[config.mk]
export PLATFORM = ihp-sg13g2
export DESIGN_NAME = seq_divider
export DESIGN_NICKNAME = d
export VERILOG_FILES = /design/src/rtl/instr_exec_checker_pkg.sv /design/src/rtl/instr_register_pkg.sv /design/src/rtl/seq_divider.sv
export SDC_FILE = /design/constraint.sdc
export NUM_CORES = 1
export LEC_CHECK = 0
export BUFFER_PORTS_ARGS = -buffer_cell sg13g2_buf_2
export CAP_MARGIN = 40
export CORE_MARGIN = 17
export CORE_UTILIZATION = 40
export CTS_BUF_LIST = sg13g2_buf_8
export CTS_CLUSTER_SIZE = 4
export DETAILED_ROUTE_END_ITERATION = 8
export MAX_ROUTING_LAYER = Metal4
export PLACE_DENSITY = 0.63
export REMOVE_ABC_BUFFERS = 1
export SYNTH_ARGS = -nofsm -noshare
export SYNTH_HDL_FRONTEND = slang
export SYNTH_SLANG_ARGS = --single-unit
[constraint.sdc]
create_clock -name clk -period 3.15 [get_ports clk]
set_clock_uncertainty 0.15 [all_clocks]
set_input_delay 0.315 -clock clk [delete_from_list [all_inputs] [get_ports clk]]
set_output_delay 0.315 -clock clk [all_outputs]
set_load 0.01 [all_outputs]
[src/rtl/instr_exec_checker_pkg.sv]
// instr_exec_checker_pkg: FSM states and divider length for the execution checker
package instr_exec_checker_pkg;
  typedef enum logic [2:0] {IDLE, FETCH, CALC, DIVIDE, OUTPUT, DONE} exec_state_t;
  localparam int DIV_CYCLES = 32;
endpackage

[src/rtl/instr_register_pkg.sv]
// instr_register_pkg: shared instruction-register types
// opcode_t is 4 bits wide so encodings above MOD are representable (and treated as unknown)
package instr_register_pkg;
  typedef enum logic [3:0] {ZERO, PASSA, PASSB, ADD, SUB, MULT, DIV, MOD} opcode_t;
  typedef logic signed [31:0] operand_t;
  typedef logic signed [63:0] operand_res;
  typedef logic [4:0] address_t;
  typedef struct packed {
    opcode_t    opc;
    operand_t   op_a;
    operand_t   op_b;
    operand_res rezultat;
  } instruction_t;
endpackage

[src/rtl/seq_divider.sv]
// seq_divider: 32-cycle signed shift-subtract divider (quotient toward zero, remainder signed like dividend)
// ports: clk, reset_n (sync, active-low), start, dividend, divisor -> quotient, remainder, div_done
module seq_divider
  import instr_register_pkg::*, instr_exec_checker_pkg::*;
(
  input  logic     clk,
  input  logic     reset_n,
  input  logic     start,
  input  operand_t dividend,
  input  operand_t divisor,
  output operand_t quotient,
  output operand_t remainder,
  output logic     div_done
);
  logic [31:0] r_q, q_q, d_q, a_abs, b_abs, r_in, q_in, d_in, r_nx, q_nx;
  logic [32:0] sh;
  logic [5:0] cnt;
  logic run, neg_q, neg_r, ge;
  assign a_abs = dividend[31] ? -dividend : dividend;
  assign b_abs = divisor[31] ? -divisor : divisor;
  // the start edge already performs the first iteration so div_done lands 32 cycles after start
  always_comb begin
    r_in = start ? '0 : r_q;
    q_in = start ? a_abs : q_q;
    d_in = start ? b_abs : d_q;
    sh = {r_in, q_in[31]};
    ge = sh >= {1'b0, d_in};
    r_nx = ge ? 32'(sh - {1'b0, d_in}) : sh[31:0];
    q_nx = {q_in[30:0], ge};
  end
  assign div_done = run && cnt == 6'(DIV_CYCLES);
  assign quotient = neg_q ? -q_q : q_q;
  assign remainder = neg_r ? -r_q : r_q;
  always_ff @(posedge clk) begin
    if (!reset_n) begin
      run <= 1'b0;
      cnt <= '0;
      r_q <= '0;
      q_q <= '0;
      d_q <= '0;
      neg_q <= 1'b0;
      neg_r <= 1'b0;
    end else if (start) begin
      run <= 1'b1;
      cnt <= 6'd1;
      r_q <= r_nx;
      q_q <= q_nx;
      d_q <= b_abs;
      neg_q <= dividend[31] ^ divisor[31];
      neg_r <= dividend[31];
    end else if (div_done) begin
      run <= 1'b0;
    end else if (run) begin
      r_q <= r_nx;
      q_q <= q_nx;
      cnt <= cnt + 6'd1;
    end
  end
endmodule

=== Yosys cells after proc, flatten, opt, wreduce, memory -nomap -nowiden ===
Cells that the tools add are included.

* Flip-flop bits (word level): 105
* Bits of input ports: 67
* Output and inout bits: 65
* Logic and storage cells: 45

* $add $sub $neg: 6
* Order comparisons: 1
* Equality and inequality tests: 2
* Muxes and demuxes: 19
* Bitwise logic cells: 3
* Reduce and logical (&&, ||, !) cells: 6

{| class="wikitable"
|+ Operator list
! operator !! number
|-
| 32-bit 2-to-1 mux || 14
|-
| 32-bit negation || 4
|-
| 33-bit by 32-bit greater-or-equal comparator with 1-bit output || 1
|-
| 32-bit subtractor || 1
|-
| 6-bit by 1-bit adder with 6-bit output, second input constant || 1
|-
| 6-bit equality test, second input constant || 1
|-
| 1-bit 2-to-1 mux || 5
|-
| 2-bit AND reduction || 2
|-
| 2-bit nonzero test || 2
|-
| 2-bit inequality test, second input constant || 1
|-
| 1-bit inverter || 2
|-
| 2-bit OR reduction || 1
|-
| 1-bit logical AND || 1
|-
| 1-bit bitwise XOR || 1
|}

=== Logic depth before layout (Yosys ltp) ===
Gate-level depths: netlist of the first run.

* Depth after elaboration: 8
* Mapped depth: 19
* Depth with buffers taken out: 13

=== Worst setup path before layout of the first run ===
No wires, ideal clock.

* Path kind: register to output
* Start: register r_q[0]
* End: output remainder[31]
* Arrival: 2,336 ps
* Required time: 2,685 ps
* Path slack: 349 ps
* Stages on the path, launching flop included: 19
* Buffers on the path: 5
* Cells stage by stage: dfrbpq_1 buf_4 or4_1 buf_4 nor4_2 nand3_1 buf_4 or4_1 buf_2 or4_1 or3_1 buf_2 or3_1 or2_1 or3_1 nor3_2 nand2b_2 o21ai_1 xnor2_1

* Word-level cells in the longest chain between the ends: 2

{| class="wikitable"
|+ Ends and longest elaborated chain
! element !! RTL line !! source
|-
| from (decl) || seq_divider.sv:15 || <nowiki>logic [31:0] r_q, q_q, d_q, a_abs, b_abs, r_in, q_in, d_in, r_nx, q_nx;</nowiki>
|-
| from (signal assigned) || seq_divider.sv:46 || <nowiki>r_q <= r_nx;</nowiki>
|-
| from (signal assigned) || seq_divider.sv:54 || <nowiki>r_q <= r_nx;</nowiki>
|-
| 32-bit negation || seq_divider.sv:33 || <nowiki>assign remainder = neg_r ? -r_q : r_q;</nowiki>
|-
| 32-bit 2-to-1 mux || seq_divider.sv:33 ||
|-
| to (decl) || seq_divider.sv:12 || <nowiki>output operand_t remainder,</nowiki>
|}

No other way between the ends.

=== Final worst setup path of the first run ===
Same ends and word-level chain as after synthesis.

==> flow_summary.ini, run 1 <==
[timing]
layout_min_cycle_time_ns = 3.11
slew_viol_final = 0
finalHoldViolCount = 0
fin_crit_sh_pct = 98.7
drv_fanout = 1
setup_viol = 0
slew_headroom_pct = 83.6
rsz0062_at_grt = yes
clock.fmax_mhz = 322
tightest_slew_ns = 0.411

[synth]
ys_warn_count = 1
synthXorXnorAreaFrac_pct = 12.2
synth_compound_area_share_pct = 19.5
synth_comb_area_leader = simple AND/OR/NAND/NOR gates
ys.flop_type = dfrbpq_1
synth_area_per_cell_um2 = 12.5
synth_area_mm2 = 0.0194
seq_area_frac_synth_pct = 26.6
yosysTopAreaCell = dfrbpq_1
synth_common_cells = nand2_1 (196), a21oi_1 (167), o21ai_1 (157)
muxShareOfSynthArea_pct = 1.22
synth_top_area_share_pct = 26.6
syn_inst = 1554
synth.most_common_cell = nand2_1
netlist_top_cells_area = dfrbpq_1 (27%), xnor2_1 (9.5%), a21oi_1 (7.8%)
synth_cell_type_count = 36
ys_ff_latch = 105
synthSimpleGateAreaFrac_pct = 31.8

[clock_tree]
cts_tree = built
clkSinkCount = 105
cts_buffers = 17
cts.hold.buffers_added = 0
root_buffer = buf_8
cts_max_path_buffers = 2
htreeDepth = 4
clk_pin_slew_worst_paths_ns = 0.03
clk_latency_ns = 0.24

[floorplanning]
die_h_um = 254
initial_utilization_pct = 40.9
fp-row-count = 57
coreArea_mm2 = 0.0473
die-area_mm2 = 0.0645
nWellTaps = 0
top_level_ports = 132
fp.dieW_um = 254

[global_route]
track_usage_pct = 13.3
grt_pass1_wl_mm = 73.5
gr-usage-metal2_pct = 22.8
grt-ovfl-total = 0
busiest_layer = Metal2
antenna_found_initial = 0
grt_pass1_vias = 11200
grt.metal4_usage_pct = 0.396
metal3_usage_pct = 15.9
grt_max_degree = 17

[worst_setup_path]
critPathTopFamily = simple AND/OR/NAND/NOR gates
ff2ff_path_depth = 17
cp_data_arrival_time_ns = 2.64
crit_type = reg -> out
path_depth = 14
cp_max_fo = 3
endpoint_kind = primary output
reg2reg_from = r_q[0]
rrSetupSlack_ns = 0.33
cp_slowest_cell = or4_1
required_ns = 2.68
path_buf_inv = 1
cp-startpoint = r_q[0]
max_stage_delay_ns = 0.24
path_cells = or4_1 > nor4_2 > nand3_1 > or4_1 > or4_1 > or3_1 > or3_1 > or2_1 > or3_1 > nor3_2 > nand2b_2 > o21ai_1 > xnor2_1 > buf_2
setup.worst_path.end = remainder[31]
startpoint_type = flop
rr_endpoint = r_q[11]

[cells_and_area]
drive_gt1_share_pct = 10.4
area_growth_pct = 11.8
diodes = 0
final_cells = 1828
nets = 1890
fillers = 3037
fin_area_mm2 = 0.0216

[route]
via_per_inst = 6.12
wl_per_cell_um = 25.9
drc_errors = 0
num_vias = 11200
antenna_left = 0
initialDrtViolationCount = 591
dr.pass1.iters = 5
drt-total-wl_mm = 47.4

[place]
dp_hpwl_mm = 39.1
place_inst = 1783
placedInstanceArea_mm2 = 0.0210
gp_congestion = 0.632
port-buffer-count = 131

[pwr]
ir_drop_mv = 4.31
powerDensity_mw_per_mm2 = 171
total_leakage_power_nw = 1660

[outcome]
outcome = finished with violations
violations = fanout limit

[min_path]
hold_path.class = in -> reg

[job]
cap_viol_max_count = 0
==> final cells by class <==
type                       instances  area, um2  share of cell area (%)
inverter                          38        207                   0.955
tie                              105        762                    3.52
clock buffer                      17        401                    1.85
multi-input combinational       1247      12500                    57.9
clock inverter                     7       38.1                   0.176
sequential                       105       5150                    23.8
timing repair buffer             309       2560                    11.8
==> sequential cells by signal, summed over array words and instances (netlist names) <==
name	cells
cnt	6
d_q	32
neg_q	1
neg_r	1
q_q	32
r_q	32
run	1
==> metrics by stage <==
stage	worst slack [ns]	power [mW]	setup TNS [ns]	utilization (%)	hold slack [ns]
finish	0.0422	3.69	0	45.8	0.142
CTS	-0.0101	3.70	-0.0101	45.5	0.107
detailed placement	-0.0577	2.92	-0.306	44.5	0.146
global placement	0.0756	2.91	0	44.5	0.142
floorplan	-0.144	2.53	-1.95	-	0.143
global route	-0.169	3.87	-0.253	45.8	0.129
==> cells in the final DEF, fill, tap and decap left out, types with 2 or more instances in the layout <==
master,instances
nor3_1,47
mux2_1,13
and2_1,24
nor4_2,10
nor3_2,8
nand3_1,48
inv_1,45
buf_4,2
nand2b_2,2
xnor2_1,127
o21ai_1,157
or4_1,20
xor2_1,36
a21o_1,32
a21oi_2,2
a21oi_1,167
dfrbpq_1,102
and3_1,12
and4_1,8
a221oi_1,10
dfrbpq_2,3
nand4_1,16
nand2_1,196
buf_1,162
nor4_1,22
nand3b_1,10
buf_8,20
or3_1,19
tiehi,105
nor2_1,126
nand2b_1,51
buf_2,142
nor2b_1,25
or2_1,35
a22oi_1,23
==> cells by family after synthesis <==
family,after synthesis
AOI/OAI and AO/OA,391
xor gates and xnor gates,163
buffers and inverters,201
DFF,105
muxes,13
other,1
and+or+nand+nor,680
==> timing repair <==
item,4_1_cts,5_1_grt
pin swaps,7,5
resized for setup,0,3
endpoints found under the setup margin,5,9
setup buffers,4,17
==> worst min-delay path, stage by stage <==
cell	delay, ns
buf_2	0.07
a21oi_1	0.08
nor2_1	0.03
==> worst min path at each step <==
stage | from | endpoint | cells past startpoint
finish | dividend[0] | q_q[1] | 3
global route | dividend[0] | q_q[1] | 3
CTS | dividend[0] | q_q[1] | 3
detailed placement | r_q[15] | r_q[15] | 2
global placement | r_q[15] | r_q[15] | 2
floorplan | r_q[31] | r_q[31] | 2
==> where the power goes <==
| part | internal (mW) | switching (mW) |
|---|---|---|
| clock | 0.401 | 0.372 |
| sequential | 1.90 | 0.0677 |
| combinational | 0.396 | 0.550 |
==> metal layers <==
layer / part of all wire [%] / wire [um]
Metal4: 4.4 / 2070
Metal3: 46 / 21800
Metal5: 0 / 0
Metal2: 50 / 23500
Note: power is estimated with default switching activity, not from simulation.
==> inputs of run 2 (changes only) <==
Settings changed: PLACE_DENSITY 0.63 to unset.
==> run 2 against run 1 <==
Compared with the run above:
- the flow still finishes with violations (fanout limit)
- critical endpoint is now remainder[30]
- combinational power increased by 0.5%
- sequential power hardly changed
- hold slack improved by 0.0079 ns
- clock-buffer cell count unchanged
- sequential share of layout area about the same
- highest routed layer unchanged
- via count rose by 0.92%
- die area unchanged
- clock power is 1% lower
- register-to-register slack gained 0.08 ns
- utilization about the same
==> flow_summary.ini, run 2 (synthesis gave the netlist of run 1 again) <==
[job]
cap_viol_max_count = 0

[global_route]
antenna_found_initial = 0
grt_pass1_wl_mm = 74.3
grt-ovfl-total = 0
track_usage_pct = 13.4
grt_pass1_vias = 11400
grt_max_degree = 17

[cells_and_area]
final_common_cell = nand2_1
utilization_pct = 45.8
nets = 1885
drive_gt1_share_pct = 10.9
final_cell_mix = nand2_1 (196), a21oi_1 (167), o21ai_1 (157)
area_growth_pct = 11.8
top_regs = d_q: 32 flops, q_q: 32 flops, r_q: 32 flops
diodes = 0
final_cells = 1823

[timing]
whs_ns = 0.150
drv_fanout = 1
rsz0062_at_grt = yes
tightest_slew_ns = 0.369
finalHoldViolCount = 0
clock.fmax_mhz = 328
layout_min_cycle_time_ns = 3.05
slew_headroom_pct = 85.3
slew_viol_final = 0
setup_viol = 0
fin_crit_sh_pct = 96.7

[floorplanning]
coreArea_mm2 = 0.0473
fp.dieW_um = 254
initial_utilization_pct = 40.9
die_h_um = 254
die-area_mm2 = 0.0645
nWellTaps = 0
top_level_ports = 132
fp-row-count = 57

[clock_tree]
cts.hold.buffers_added = 0
cts_tree = built
cts_buffers = 17
root_buffer = buf_8
htreeDepth = 4
clkSinkCount = 105
cts_max_path_buffers = 2
clk_pin_slew_worst_paths_ns = 0.03
clk_latency_ns = 0.24

[pwr]
powerDensity_mw_per_mm2 = 171
ir_drop_mv = 4.39
total_leakage_power_nw = 1670
p_int_mw = 2.70
seqPwrFrac_pct = 53.5
pwr-share-clk_pct = 20.7
power.switching_mw = 0.991
swShare_pct = 26.8
combPwrFrac_pct = 25.8

[min_path]
hold_path.class = in -> reg
min_from = dividend[0]

[outcome]
violations = fanout limit
outcome = finished with violations

[route]
initialDrtViolationCount = 656
num_vias = 11300
wl_per_cell_um = 26.3
antenna_left = 0
drc_errors = 0
drt-total-wl_mm = 47.9
dr.pass1.iters = 5
via_per_inst = 6.19

[worst_setup_path]
path_cells = or4_1 > nor4_2 > nand3_1 > or4_1 > or4_1 > or3_1 > or3_1 > or2_1 > or3_1 > nor3_2 > nand2b_2 > o21ai_1 > xnor2_1 > buf_2
critPathTopFamily = simple AND/OR/NAND/NOR gates
cp-startpoint = r_q[3]
max_stage_delay_ns = 0.26
reg2reg_from = r_q[0]
cp_max_fo = 3
path_buf_inv = 1
startpoint_type = flop
rrSetupSlack_ns = 0.41
cp_slowest_cell = or4_1
required_ns = 2.68
endpoint_kind = primary output
crit_type = reg -> out
cp_data_arrival_time_ns = 2.58

[place]
port-buffer-count = 131
gp_congestion = 0.638
dp_hpwl_mm = 39.3
place_inst = 1781
## run 2: cell count changes in the layout (fill, tap and decap cells not counted), sizes merged
cell,change
buf,-5
## run 2: layer usage
metal   vias to the layer above  track usage (%)  wire length, um
Metal5                        -                -                0
Metal4                        0            0.389             2080
Metal3                      299             16.4            22400
Metal2                     5205             22.6            23500
Metal1                     5787                -                -
## run 2: layout make-up
cell class	count	area, um2
Inverter	38	207
Clock buffer	17	401
Timing Repair Buffer	304	2550
Clock inverter	7	38.1
Tie cell	105	762
Fill cell	3027	25600
Multi-Input combinational cell	1247	12500
Sequential cell	105	5150
## run 2: per-stage QoR
step                      setup TNS [ns]  cell area (um2)  power (mW)  worst slack, ns
final                                  0            21600        3.69            0.103
after global routing              -0.457            21600        3.87           -0.124
after CTS                              0            21500        3.70          0.00913
after detailed placement               0            21100        2.92           0.0810
after global placement                 0            21100        2.91           0.0935
after floorplan                    -1.95            18600        2.53           -0.144
## run 2: final timing paths
kind,depth (start not counted),endpoint
worst max-delay path,14,remainder[30]
worst min-delay path,3,q_q[1]
worst max register to register,16,r_q[19]
worst min register to register,2,d_q[26]
## run 2: what timing repair did
| action | in CTS | in global routing |
|---|---|---|
| pin swaps | 9 | 2 |
| gates cloned | 0 | 0 |
| setup buffers | 6 | 12 |
| setup endpoints to repair | 7 | 7 |
| resized for setup | 0 | 4 |
## run 2: worst register-to-register path, stage by stage, from the launching register on
cell and delay (ns):
dfrbpq_1 0.18, buf_1 0.18, xnor2_1 0.14, a221oi_1 0.22, nor3_1 0.11, a221oi_1 0.29
or4_1 0.23, nand4_1 0.16, nor2b_1 0.14, a21oi_2 0.10, or4_1 0.13, nand3_1 0.12
buf_1 0.16, buf_1 0.12, nand2_1 0.04, nand3_1 0.08, a21oi_1 0.08
## run 2: power by group through the flow
| stage | Combinational, mW | Sequential, mW | Clock, mW |
|---|---|---|---|
| floorplan | 0.551 | 1.98 | 0 |
| global placement | 0.915 | 1.99 | 0 |
| detailed placement | 0.928 | 1.99 | 0 |
| CTS | 0.938 | 1.97 | 0.787 |
| global route | 1.05 | 1.98 | 0.839 |
| finish | 0.951 | 1.98 | 0.766 |
==> inputs of run 3 (changes only) <==
==> constraint.sdc (replaced) <==
create_clock -name clk -period 3.4 [get_ports clk]
set_clock_uncertainty 0.15 [all_clocks]
set_input_delay 0.68 -clock clk [delete_from_list [all_inputs] [get_ports clk]]
set_output_delay 0.68 -clock clk [all_outputs]
set_load 0.01 [all_outputs]
==> run 3 against run 2 <==
Compared with the run above:
- the flow finishes with violations (fanout limit, setup timing)
- cell area grew 1.5%
- clock power shrank 6.4%
- final cell count grew 2.4%
- via count grew 1.2%
- sequential cell count is the same
- clock-buffer cell count is the same
- critical path depth is the same
- die area is the same
- hold slack gained 0.034 ns
- routed wire length grew 1.6%
==> flow_summary.ini, run 3 (synthesis gave the netlist of run 1 again) <==
[pwr]
seqPwrFrac_pct = 52.9
powerDensity_mw_per_mm2 = 157
ir_drop_mv = 4.05
power.switching_mw = 0.933
pwr-share-clk_pct = 20.8
total_leakage_power_nw = 1650
swShare_pct = 27.0
p_int_mw = 2.52
combPwrFrac_pct = 26.4

[min_path]
whs_endpoint = r_q[31]
min_path_cells = 2
min_from = r_q[31]
hold_path.class = reg -> reg

[worst_setup_path]
reg2reg_from = r_q[0]
critPathTopFamily = simple AND/OR/NAND/NOR gates
startpoint_type = flop
max_stage_delay_ns = 0.27
cp_max_fo = 3
path_cells = or4_1 > nor4_2 > nand3_1 > or4_1 > or4_1 > or3_1 > or3_1 > or2_1 > or3_1 > nor3_2 > nand2b_2 > o21ai_1 > xnor2_1 > buf_2
cp_data_arrival_time_ns = 2.75
crit_type = reg -> out
endpoint_kind = primary output
path_buf_inv = 1
rrSetupSlack_ns = 0.53
required_ns = 2.57
rr_endpoint = r_q[19]
cp_slowest_cell = or4_1
ff2ff_path_depth = 17

[route]
antenna_left = 0
drc_errors = 0
dr.pass1.iters = 4
via_per_inst = 6.13
num_vias = 11400
wl_per_cell_um = 26.1
initialDrtViolationCount = 661
drt-total-wl_mm = 48.7

[timing]
drv_fanout = 1
slew_headroom_pct = 84.5
setup_viol = 7
tightest_slew_ns = 0.389
clock.fmax_mhz = 280
fin_crit_sh_pct = 105
rsz0062_at_grt = yes
finalHoldViolCount = 0
slew_viol_final = 0
finalWorstSetupSlack_ns = -0.177
layout_min_cycle_time_ns = 3.58
setup_tns_ns = -0.663

[cells_and_area]
fin_area_mm2 = 0.0220
drive_gt1_share_pct = 10.5
final_common_cell = buf_1
area_growth_pct = 13.5
final_cell_mix = buf_1 (196), nand2_1 (193), a21oi_1 (167)
top_regs = d_q: 32 flops, q_q: 32 flops, r_q: 32 flops
nets = 1928
diodes = 0
fillers = 3028

[outcome]
violations = fanout limit, setup timing
outcome = finished with violations

[floorplanning]
nWellTaps = 0
fp-row-count = 57
die-area_mm2 = 0.0645
initial_utilization_pct = 40.9
top_level_ports = 132
coreArea_mm2 = 0.0473
die_h_um = 254
fp.dieW_um = 254

[place]
dp_hpwl_mm = 39.6
placedInstanceArea_mm2 = 0.0212
gp_congestion = 0.638
port-buffer-count = 131

[clock_tree]
clk_pin_slew_worst_paths_ns = 0.04
root_buffer = buf_8
htreeDepth = 4
cts_tree = built
cts.hold.buffers_added = 0
cts_max_path_buffers = 2
cts_buffers = 17
clkSinkCount = 105
clk_latency_ns = 0.24

[global_route]
antenna_found_initial = 0
grt_pass1_wl_mm = 75.5
grt_max_degree = 17
track_usage_pct = 13.6
grt-ovfl-total = 0
grt_pass1_vias = 11400

[job]
cap_viol_max_count = 0
run 3: changes by cell type in the layout (fill, tap and decap cells not counted):
cell	delta
nand2_2	+3
dfrbpq_1	+2
buf_4	+4
dfrbpq_2	-2
buf_8	-1
nand2_1	-3
buf_2	-7
buf_1	+47
run 3: final cells by class:
| class | count | area [um2] | share of cell area [%] |
|---|---|---|---|
| Clock inverter | 7 | 38.1 | 0.174 |
| Timing Repair Buffer | 347 | 2860 | 13.0 |
| Tie cell | 105 | 762 | 3.47 |
| Multi-Input combinational cell | 1247 | 12500 | 57.1 |
| Inverter | 38 | 207 | 0.942 |
| Sequential cell | 105 | 5150 | 23.4 |
| Clock buffer | 17 | 401 | 1.83 |
run 3: metal layers:
metal	wire length [um]	GRT usage, %
Metal5	0	-
Metal4	2020	0.376
Metal3	22800	16.4
Metal2	23900	23.2
run 3: worst max path at each step:
stage / startpoint / to / slack [ns] / cells after the start
after floorplan: start / r_q[10] / -0.26 / 12
after global placement: r_q[0] / remainder[31] / -0.06 / 14
after detailed placement: r_q[1] / remainder[31] / -0.09 / 14
after CTS: r_q[0] / remainder[31] / -0.22 / 14
after global routing: r_q[1] / remainder[31] / -0.38 / 14
final: r_q[1] / remainder[31] / -0.18 / 14
run 3: timing repair:
| item | 4_1_cts | 5_1_grt |
|---|---|---|
| pin swaps | 22 | 25 |
| resized for setup | 4 | 3 |
| setup endpoints to repair | 11 | 15 |
| setup buffers | 42 | 9 |
run 3: stage by stage:
step	std cells	hold WS (ns)	setup WS, ns	util (%)	power (mW)
global route	1866	0.195	-0.378	46.5	3.62
finish	1866	0.184	-0.177	46.5	3.46
floorplan	1495	0.143	-0.259	-	2.34
global placement	1801	0.158	-0.0622	44.9	2.70
detailed placement	1801	0.169	-0.0862	44.9	2.71
CTS	1867	0.177	-0.220	46.5	3.46
run 3: tightest hold or removal path, delay by kind of cell (launching register included):
family,cells,cell delay (ns)
AND/OR/NAND/NOR,1,0.04
flip-flops,1,0.21
AO/OA/AOI/OAI,1,0.06
run 3: power by group through the flow:
| stage | combinational [mW] | sequential, mW | clock [mW] |
|---|---|---|---|
| floorplan | 0.511 | 1.83 | 0 |
| global placement | 0.859 | 1.84 | 0 |
| detailed placement | 0.870 | 1.84 | 0 |
| CTS | 0.906 | 1.83 | 0.732 |
| global route | 1.01 | 1.83 | 0.781 |
| finish | 0.912 | 1.83 | 0.717 |
